==> config.mk <==
export PLATFORM = asap7
export DESIGN_NAME = sat_counter
export DESIGN_NICKNAME = d
export VERILOG_FILES = /design/src/rtl/message_checker_sat_counter.sv
export SDC_FILE = /design/constraint.sdc
export NUM_CORES = 1
export LEC_CHECK = 0
export ABC_AREA = 0
export ABC_CLOCK_PERIOD_IN_PS = 555
export BUFFER_PORTS_ARGS = -buffer_cell BUFx2_ASAP7_75t_R
export CORE_AREA = 1.2 1.2 7.1 7.3
export CORNER = BC
export CTS_BUF_LIST = BUFx8_ASAP7_75t_R
export CTS_CLUSTER_DIAMETER = 20
export DETAILED_ROUTE_END_ITERATION = 8
export DIE_AREA = 0 0 8.3 8.5
export PLACE_DENSITY = 0.56
export SYNTH_ARGS = -nofsm -noshare
export SYNTH_HDL_FRONTEND = slang
export SYNTH_SLANG_ARGS = --single-unit
export TNS_END_PERCENT = 20
==> constraint.sdc <==
# times in ps, capacitances in fF
create_clock -name _clock -period 555 [get_ports _clock]
set_input_delay 0 -clock _clock [delete_from_list [all_inputs] [get_ports _clock]]
set_output_delay 0 -clock _clock [all_outputs]
set_load 1 [all_outputs]
==> src/rtl/message_checker_sat_counter.sv <==
// Saturating up-counter: increments on inc, holds at all-ones instead of wrapping.
module sat_counter #(
  parameter int width = 16
) (
  input  logic             _clock,
  input  logic             _reset_n,
  input  logic             _inc,
  output logic [width-1:0] _q
);

  // Count up on inc, stick at the maximum value.
  always_ff @(posedge _clock) begin
    if (!_reset_n) begin
      _q <= '0;
    end else if (_inc && (_q != {width{1'b1}})) begin
      _q <= _q + width'(1);
    end
  end

endmodule

* Word-level counts from Yosys, hierarchy flattened
Cells that the tools add are included.
** Storage, ports and cells
- Register bits :: 16
- Input port bits :: 3
- Word-level logic and storage cells :: 4
** Operators by class
- Add/sub/neg operators :: 1
- Equal/unequal tests :: 1
- Reduce and logical (&&, ||, !) cells :: 1
** Operator list (count)
- adder 16 x 1 -> 16 bit (second input constant) :: 1
- inequality test 16 bit (second input constant) :: 1
- logical AND 1 bit :: 1

* Depth between registers and ports, before layout
Gate-level depths: netlist (run 1).
- Word-level depth :: 2
- Depth in mapped cells :: 5
- Gate-level depth less buffers :: 5

* Worst setup path after synthesis (run 1)
No wires, ideal clock.
- Kind :: reg2reg
- Start :: register _q[5]
- End :: register _q[11]
- Library setup time :: 15.0 ps
- Arrival :: 180.5 ps
- Data required time :: 540.0 ps
- Slack :: 359.5 ps
- Stages on the path, launching flop included :: 6
- Buffers on the path :: 0
- Period minus slack after synthesis :: 195.5 ps
- Cell sequence :: DFFHQNx1 -> OR5x1 -> OR4x2 -> AND3x1 -> XNOR2x2 -> AND2x2
** Between the ends
- Word-level cells in the longest chain between the ends :: 2
** RTL lines
- start, declared :: line 8 : output logic [width-1:0] _q
- start signal, assigned :: line 16 : _q <= _q + width'(1);
- branches (longest 2 deep; another with adder 16 x 1 -> 16 bit)
Parallel ways; which one is timed is not known.
A chain may end at the register's enable or synchronous reset.

* Worst setup path in the final report (run 1)
Same ends and word-level chain as after synthesis.

==> out/results.tsv, run 1 <==
metric	value	unit
area grow syn2layout	27.4	%
grt total ovfl	0	
kind of critical path	reg2reg	
Final Skew	1.33	ps
Leakage	9.61	nW
VDD IR max	3.61	mV
WP data required	582	ps
Inserted Clock Buffers	3	
max reg flops	16	
flops & latches, synth	16	
ys async rst share	0	%
port bufs	18	
post-synthesis sequential area ratio	38.8	%
CTS tree	done	
Synth cell types	21	
Top FF cell, synth	DFFHQNx1	
Crit. path cell count	5	
Post CTS Setup Buffer Count	0	
share of cells above drive strength 1	47.4	%
first-pass GRT wire length	347	microns
power density over the cells	6380	nW/um^2
Via Count	839	
Comb pwr share	4.7	%
setup violators final	0	
r2r startpoint	_q[5]	
DIE AREA	70.6	sq um
crit path max-delay cell type	DFFHQNx1	
clk slew on worst S/H paths	10	ps
Worst Hold End	_q[2]	
syn_nets	97	
fin crit share	35.4	%
Int Pwr	0.0791	mW
Max-Cap Viols	0	
CP Launch Type	flip-flop	
antenna cells	0	
DPL Wire Length	164	microns
Yosys warning count	1	
total design power	0.0978	mW
max-slew violations	0	
fillers	204	
DIE WIDTH	8.30	microns
Initial DRC Count	8	
Final Hold Viols	0	
most common cell after layout, fill and taps aside	BUFx2	
CTS root buf	BUFx8	
Post-Route WL	207	microns
layout net count	120	
detailed-route DRC error count	0	
Bufs and invs on worst path	0	
Initial Util	34.7	%
Sw Share	19.1	%
RSZ-0062 raised after global routing	false	
post-route setup TNS	0	ps
WP data arrival	223	ps
clock buffer depth	2	
R2R Setup Slk	358	ps
crit-path cells	OR5x1 -> OR4x2 -> AND3x1 -> XNOR2x2 -> AND2x2	
FMAX	5090	MHz
worst hold stages	3	
Period minus WS final	197	ps
Syn Std Cell Area	12.0	sq um
slew of the pin with the lowest slew margin	45.1	ps
CTS H-tree depth	1	
crit path max fanout	8	
overall die height	8.50	microns
core area	34.6	sq um
switching pwr	0.0187	mW
Clk pwr share	49.0	%
gpl congestion	0.448	
Biggest register	_q	
Syn Area/Cell	0.128	sq um
Slew headroom	85.9	%
gate count after technology mapping	94	
status	complete, no violations	
Area contributors post-synth	DFFHQNx1, XNOR2x2, AND2x2	
worst-skew pair later-pin latency	34	ps
register share of total power	46.3	%
share of the synthesized area in the top cell type	38.8	%
CP delay by family, top	simple AND/OR/NAND/NOR gates	
Hold Crit Start	_inc	
Worst setup EP type	flip-flop	
leading area contributor after synthesis	DFFHQNx1	
reg-to-reg endpoint	_q[11]	
biggest regs	_q x16	
largest net degree at the start of global routing	18	
vias in the first global route	844	
All-Layer GR Usage	3.91	%
per-cell routed wire length	1.29	microns
R2R depth	5	
clk sinks	16	
total I/O pin count	19	
CP peak stage delay	46	ps
commonest non-fill, non-tap cells in the layout	BUFx2, INVx1, DFFHQNx1	
site row count	22	
Hold Crit Class	in2reg	
drt pass-1 iters	2	
vias per cell	5.24	
post-route ant nets	0	
[cells in the mapped netlist (3+ instances only)]
| cell type | number |
|---|---|
| INVx1 | 18 |
| AND4x2 | 4 |
| AND2x2 | 10 |
| AND3x1 | 5 |
| AND5x1 | 3 |
| AO21x1 | 3 |
| OA21x2 | 3 |
| OR4x1 | 4 |
| DFFHQNx1 | 16 |
| XNOR2x2 | 9 |
| NOR2x1 | 5 |
[worst min-delay path: cells and delay by family]
family | cells | cell delay (ps)
AND/OR/NAND/NOR | 1 | 18
AO/OA/AOI/OAI | 1 | 12
buffers and inverters | 1 | 16
[metal layers]
metal / up-vias / global-route usage (%) / share of wire, % / wire, microns
M1: 357 / - / - / -
M2: 439 / 8.75 / 45 / 94
M3: 30 / 6.84 / 43 / 88
M4: 13 / 1.89 / 6.3 / 13
M5: 0 / 1.76 / 4.8 / 10
M6: 0 / 0 / 0 / 0
M7: - / 0 / 0 / 0
[worst max path at each step]
stage,startpoint,end,slack (ps)
final,_q[5],_q[11],358
after CTS,_q[1],_q[11],359
after global routing,_q[1],_q[11],353
after global placement,_q[5],_q[11],355
after detailed placement,_q[1],_q[11],354
after floorplan,_q[5],_q[11],359
[metrics by stage]
| step | utilization, % | cells | area, sq um | hold WS, ps | worst slack (ps) |
|---|---|---|---|---|---|
| 6_report | 44.2 | 160 | 15.3 | 3.15 | 358 |
| 5_1_grt | 44.2 | 160 | 15.3 | 4.32 | 353 |
| 4_1_cts | 44.2 | 160 | 15.3 | 3.31 | 359 |
| 3_5_place_dp | 42.0 | 155 | 14.6 | 30.1 | 354 |
| 3_3_place_gp | 42.0 | 155 | 14.6 | 30.6 | 355 |
| 2_1_floorplan | - | 94 | 12.0 | -0.538 | 359 |
[power groups by stage]
stage	logic, mW	clock network (mW)	registers [mW]
after floorplan	0.00295	0	0.0465
after global placement	0.00450	0	0.0466
after detailed placement	0.00449	0	0.0466
after CTS	0.00466	0.0482	0.0453
after global routing	0.00488	0.0497	0.0453
final	0.00462	0.0479	0.0453
[kinds of logic (layout without fill, tap and decap cells)]
kind of cell / count (synthesis) / after routing / synth area share (%)
flip-flops: 16 / 16 / 38.8
buffers and inverters: 19 / 41 / 7.15
AO/OA/AOI/OAI: 9 / 9 / 7.64
XOR/XNOR: 9 / 9 / 12.0
AND/OR/NAND/NOR: 41 / 41 / 34.4
[area by class of cell]
cell class | count | area [sq um] | share of cell area [%]
clock buffers | 4 | 0.700 | 4.57
inverters | 18 | 0.787 | 5.14
multi-input cells | 59 | 6.50 | 42.4
flip-flops and latches | 16 | 4.67 | 30.4
well taps | 44 | 1.28 | 8.37
repair buffers | 19 | 1.39 | 9.04
[what timing repair did]
item | in CTS | in global routing
resized for setup | 0 | 0
hold endpoints to repair | 6 | 0
hold buffers | 1 | 0
Power figures use the tool's default switching activity.
==> inputs of run 2 (changes only) <==
==> config.mk (replaced) <==
export PLATFORM = asap7
export DESIGN_NAME = sat_counter
export DESIGN_NICKNAME = d
export VERILOG_FILES = /design/src/rtl/message_checker_sat_counter.sv
export SDC_FILE = /design/constraint.sdc
export NUM_CORES = 1
export LEC_CHECK = 0
export ABC_AREA = 1
export ABC_CLOCK_PERIOD_IN_PS = 190
export BUFFER_PORTS_ARGS = -buffer_cell BUFx2_ASAP7_75t_R
export CORE_AREA = 1.2 1.2 8 8.2
export CORNER = BC
export CTS_BUF_LIST = BUFx8_ASAP7_75t_R
export CTS_CLUSTER_DIAMETER = 20
export DETAILED_ROUTE_END_ITERATION = 8
export DIE_AREA = 0 0 9.2 9.4
export PLACE_DENSITY = 0.55
export SYNTH_ARGS = -nofsm -noshare
export SYNTH_HDL_FRONTEND = slang
export SYNTH_SLANG_ARGS = --single-unit
export TNS_END_PERCENT = 20
==> constraint.sdc (replaced) <==
# times in ps, capacitances in fF
create_clock -name _clock -period 190 [get_ports _clock]
set_input_delay 0 -clock _clock [delete_from_list [all_inputs] [get_ports _clock]]
set_output_delay 0 -clock _clock [all_outputs]
set_load 1 [all_outputs]
==> out/results.tsv, run 2 <==
metric	value	unit	change
antenna cells	0		unchanged
post-route ant nets	0		unchanged
detailed-route DRC error count	0		unchanged
FMAX	5680	MHz	+12%
vias in the first global route	1094		+30%
CP peak stage delay	49	ps	+3 ps
site row count	25		+14%
syn_nets	143		+47%
RSZ-0062 raised after global routing	false		
Cell Area, Placed	19.4	sq um	+33%
commonest non-fill, non-tap cells in the layout	NAND2x1, INVx1, NOR2x1		
Final Skew	1.50	ps	+0.173 ps
grt total ovfl	0		unchanged
CTS tree	done		
crit-path cells	NOR2x1 -> NAND2x1 -> NOR2x2 -> AOI21x1 -> INVx1 -> NAND2x1 -> AOI21x1		
WP data arrival	207	ps	-16 ps
DIE WIDTH	9.20	microns	+11%
cts hold-fix bufs	1		unchanged
Worst setup EP type	flip-flop		
power density over the cells	14700	nW/um^2	+130%
Area contributors post-synth	DFFHQNx1, NAND2x1, NOR2x1		
biggest regs	_q x16		
flops & latches, synth	16		unchanged
share of cells above drive strength 1	31.4	%	-16 points
final core utilization	44.3	%	+0.054 points
CTS H-tree depth	1		unchanged
Initial DRC Count	14		+6
overall die height	9.40	microns	+11%
Via Count	1104		+32%
Slew headroom	80.6	%	-5.3 points
CTS root buf	BUFx8		
Post-Route WL	281	microns	+36%
Final WS setup	14.0	ps	-344 ps
fillers	252		+24%
Initial Util	35.3	%	+0.61 points
post-synthesis sequential area ratio	29.0	%	-9.8 points
Hold Crit Class	in2reg		
Inserted Clock Buffers	3		unchanged
Syn Std Cell Area	16.1	sq um	+34%
All-Layer GR Usage	4.29	%	+0.38 points
Post CTS Setup Buffer Count	0		unchanged
most common cell after layout, fill and taps aside	NAND2x1		
Synth cell types	17		-19%
Top FF cell, synth	DFFHQNx1		
clock buffer depth	2		unchanged
clk sinks	16		unchanged
slew of the pin with the lowest slew margin	62.1	ps	+17.1 ps
max-slew violations	0		unchanged
Period minus WS final	176	ps	-20.7 ps
first-pass GRT wire length	482	microns	+39%
total design power	0.296	mW	+200%
vias per cell	5.04		-3.9%
quantity of gates resized following cts	0		unchanged
largest net degree at the start of global routing	10		-8
crit path max-delay cell type	DFFHQNx1		
status	complete, no violations		
CP Launch Type	flip-flop		
Biggest register	_q		
area grow syn2layout	25.4	%	
Max-Cap Viols	0		unchanged
dpl ws	7.45	ps	-346 ps
max reg flops	16		unchanged
share of the synthesized area in the top cell type	29.0	%	-9.8 points
port bufs	18		unchanged
R2R Setup Slk	14	ps	-344 ps
per-cell routed wire length	1.28	microns	-0.82%
total I/O pin count	19		unchanged
Leakage	12.2	nW	+27%
worst-skew pair later-pin latency	34	ps	about the same
clk slew on worst S/H paths	11	ps	about the same
crit path max fanout	7		-1
cell with the most instances after synthesis	NAND2x1		
leading area contributor after synthesis	DFFHQNx1		
VDD IR max	3.55	mV	-1.5%
core area	45.6	sq um	+32%
gate count after technology mapping	140		+49%
layout net count	173		+44%
post-route setup TNS	0	ps	unchanged
DIE AREA	86.5	sq um	+23%
setup violators final	0		unchanged
fin crit share	92.6	%	+57 points
DPL Wire Length	235	microns	+43%
ys async rst share	0	%	unchanged
Yosys warning count	1		unchanged
WP data required	221	ps	-360 ps
final instance area	20.2	sq um	+32%
Final Hold Viols	0		unchanged
Syn Area/Cell	0.115	sq um	-10%
synth cell count leaders	NAND2x1, INVx1, NOR2x1, DFFHQNx1, AOI21x1		
kind of critical path	reg2reg		
gpl congestion	0.480		+7.1%
drt pass-1 iters	2		unchanged
==> run 2: changes by cell type in the layout (fill, tap and decap cells not counted), moves of 7 or more <==
cell / before / now
NAND2x1: 0 / 25
NOR2x2: 0 / 7
OAI21x1: 1 / 8
BUFx3: 0 / 7
NOR2x1: 5 / 21
XNOR2x2: 9 / 0
AOI21x1: 1 / 14
==> run 2: layout make-up <==
cell class / instances / area, sq um / share of cell area, %
Inverter: 23 / 1.02 / 5.06
Sequential cell: 16 / 4.67 / 23.1
Clock buffer: 4 / 0.700 / 3.47
Timing Repair Buffer: 27 / 2.14 / 10.6
Multi-Input combinational cell: 99 / 10.2 / 50.5
Tap cell: 50 / 1.46 / 7.23
==> run 2: worst paths after layout <==
kind | cells after the start | endpoint | from
worst max register to register | 7 | _q[10] | _q[6]
worst min register to register | 1 | _q[6] | _q[6]
worst max-delay path | 7 | _q[10] | _q[6]
worst min-delay path | 4 | _q[6] | _inc
==> run 2: kinds of logic (layout without fill, tap and decap cells) <==
logic type,count (synthesis),count (layout),synth area share (%)
AND/OR/NAND/NOR,70,70,42.2
buffers and inverters,25,54,7.70
XOR/XNOR,3,3,2.99
flip-flops,16,16,29.0
AO/OA/AOI/OAI,26,26,18.1
==> run 2: per-layer routing <==
| metal | wire length [microns] | share of wire, % | GRT usage (%) |
|---|---|---|---|
| M4 | 19 | 6.8 | 1.57 |
| M5 | 8 | 2.8 | 1.33 |
| M2 | 127 | 45 | 9.93 |
| M3 | 126 | 45 | 8.03 |
| M6 | 0 | 0 | 0 |
| M7 | 0 | 0 | 0 |
==> run 2: critical path: cells and delay by family (launching register included) <==
| kind | cells | cell delay [ps] |
|---|---|---|
| buffers and inverters | 1 | 26 |
| AOI/OAI and AO/OA | 2 | 33 |
| DFF | 1 | 49 |
| and+or+nand+nor | 4 | 63 |
==> run 2: metrics by stage <==
step,hold WS (ps),std cells
2_1_floorplan,15.5,140
3_5_place_dp,27.9,214
3_3_place_gp,27.6,214
4_1_cts,2.98,219
5_1_grt,4.98,219
6_report,3.25,219
==> run 2: power breakdown <==
| part | switching, mW | leakage [nW] | internal (mW) |
|---|---|---|---|
| Clock | 0.0475 | 0.609 | 0.0950 |
| Sequential | 0.00190 | 2.63 | 0.129 |
| Combinational | 0.0142 | 8.99 | 0.00876 |
| Total | 0.0636 | 12.2 | 0.233 |
==> inputs of run 3 (changes only) <==
--- a/config.mk
+++ b/config.mk
@@ -6,7 +6,7 @@
 export NUM_CORES = 1
 export LEC_CHECK = 0
 export ABC_AREA = 1
-export ABC_CLOCK_PERIOD_IN_PS = 190
+export ABC_CLOCK_PERIOD_IN_PS = 180
 export BUFFER_PORTS_ARGS = -buffer_cell BUFx2_ASAP7_75t_R
 export CORE_AREA = 1.2 1.2 8 8.2
 export CORNER = BC
==> constraint.sdc (replaced) <==
# times in ps, capacitances in fF
create_clock -name _clock -period 180 [get_ports _clock]
set_input_delay 0 -clock _clock [delete_from_list [all_inputs] [get_ports _clock]]
set_output_delay 0 -clock _clock [all_outputs]
set_load 1 [all_outputs]
==> out/results.tsv, run 3 (synthesis gave the netlist of run 2 again) <==
metric	value	unit	change
Leakage	12.4	nW	+1.3%
Final Skew	1.23	ps	-0.270 ps
DIE AREA	86.5	sq um	unchanged
vias in the first global route	1162		+6.2%
R2R depth	7		unchanged
total I/O pin count	19		unchanged
GR Util M4	1.25	%	-0.32 points
worst hold stages	4		unchanged
power density over the cells	15400	nW/um^2	+4.6%
Slew headroom	79.8	%	-0.74 points
post-route setup TNS	0	ps	unchanged
CTS H-tree depth	1		unchanged
Hold Crit Class	in2reg		
core area	45.6	sq um	unchanged
Via Count	1121		+1.5%
status	complete, no violations		
Worst Hold End	_q[6]		
commonest non-fill, non-tap cells in the layout	NAND2x1, INVx1, NOR2x1		
per-cell routed wire length	1.27	microns	-0.90%
r2r startpoint	_q[0]		
detailed-route DRC error count	0		unchanged
M2 Usage GRT	9.68	%	-0.24 points
port bufs	18		unchanged
WP data required	202	ps	-20 ps
VDD IR max	3.37	mV	-5.2%
clk slew on worst S/H paths	11	ps	about the same
share of cells above drive strength 1	32.2	%	+0.80 points
max reg flops	16		unchanged
Worst setup EP type	flip-flop		
Layout Cells excl Fill	221		+0.91%
slew of the pin with the lowest slew margin	64.5	ps	+2.37 ps
setup violators final	0		unchanged
clock buffer depth	2		unchanged
biggest regs	_q x16		
WP data arrival	194	ps	-13 ps
most common cell after layout, fill and taps aside	NAND2x1		
Inserted Clock Buffers	3		unchanged
largest net degree at the start of global routing	10		unchanged
CTS root buf	BUFx8		
overall die height	9.40	microns	unchanged
Period minus WS final	172	ps	-3.68 ps
clk sinks	16		unchanged
GR Util M3	9.01	%	+0.98 points
CP Launch Type	flip-flop		
gpl congestion	0.482		+0.42%
Post CTS Setup Buffer Count	0		unchanged
site row count	25		unchanged
kind of critical path	reg2reg		
area grow syn2layout	26.1	%	
Final Hold Viols	0		unchanged
Post-Route WL	281	microns	unchanged
Initial DRC Count	8		-6
post-route ant nets	0		unchanged
crit path max fanout	7		unchanged
first-pass GRT wire length	497	microns	+3.1%
Cells after DPL	216		+0.93%
RSZ-0062 raised after global routing	false		
grt total ovfl	0		unchanged
CTS tree	done		
drt pass-1 iters	2		unchanged
reg-to-reg endpoint	_q[10]		
fin crit share	95.7	%	+3.1 points
Max-Cap Viols	0		unchanged
max-slew violations	0		unchanged
antenna cells	0		unchanged
layout net count	175		+1.2%
DPL Wire Length	241	microns	+2.6%
worst-skew pair later-pin latency	33	ps	about the same
FMAX	5800	MHz	+2.1%
DIE WIDTH	9.20	microns	unchanged
Initial Util	35.3	%	unchanged
Hold Crit Start	_inc		
global routing's busiest layer	M2		
All-Layer GR Usage	4.42	%	+0.12 points
Biggest register	_q		
vias per cell	5.07		+0.62%
R2R Setup Slk	8	ps	-6 ps
[run 3: cell count changes in the layout (fill, tap and decap cells not counted), sizes merged]
| cell | previous run | this run |
|---|---|---|
| BUF | 31 | 33 |
[run 3: final cells by class]
class,instances,area (sq um)
repair buffers,29,2.26
well taps,50,1.46
multi-input cells,99,10.2
fillers,270,25.3
flip-flops and latches,16,4.67
clock buffers,4,0.700
inverters,23,1.02
[run 3: where the power goes]
part           leakage (nW)  internal (mW)  switching, mW  total (mW)
Clock                 0.609          0.100         0.0491       0.149
Sequential             2.63          0.136        0.00200       0.138
Combinational          9.15        0.00904         0.0152      0.0242
[run 3: how the worst max path moves through the flow]
stage | from | end | slack, ps | depth (start not counted)
final | _q[0] | _q[10] | 8 | 7
after global routing | _q[1] | _q[10] | 2 | 7
after CTS | _q[0] | _q[10] | 8 | 7
after detailed placement | _q[0] | _q[13] | 7 | 7
after global placement | _q[0] | _q[11] | 9 | 7
after floorplan | _q[1] | _q[11] | 9 | 7
[run 3: repair_timing]
item	CTS	global route
resized for setup	0	0
hold endpoints to repair	8	0
hold buffers	1	0
[run 3: metal layers]
metal | wire [microns] | vias up
M3 | 136 | 27
M4 | 11 | 9
M2 | 126 | 597
M1 | - | 488
M6 | 0 | 0
M7 | 0 | -
M5 | 6 | 0
[run 3: through the flow]
step	util (%)	total power, mW	worst slack (ps)	cell area, sq um	hold slack [ps]
2_1_floorplan	-	0.161	8.76	16.1	15.5
3_3_place_gp	42.8	0.166	9.04	19.5	28.0
3_5_place_dp	42.8	0.166	6.53	19.5	27.8
4_1_cts	44.5	0.313	7.77	20.3	2.36
5_1_grt	44.5	0.320	1.74	20.3	4.83
6_report	44.5	0.312	7.72	20.3	1.92
[run 3: worst max-delay path: stages, from the launching register on]
cell      delay (ps)
DFFHQNx1          47
NOR2x2            20
NAND2x2           16
NOR2x2            16
AOI21x1           15
BUFx3             23
OAI21x1           12
AOI21x1            9
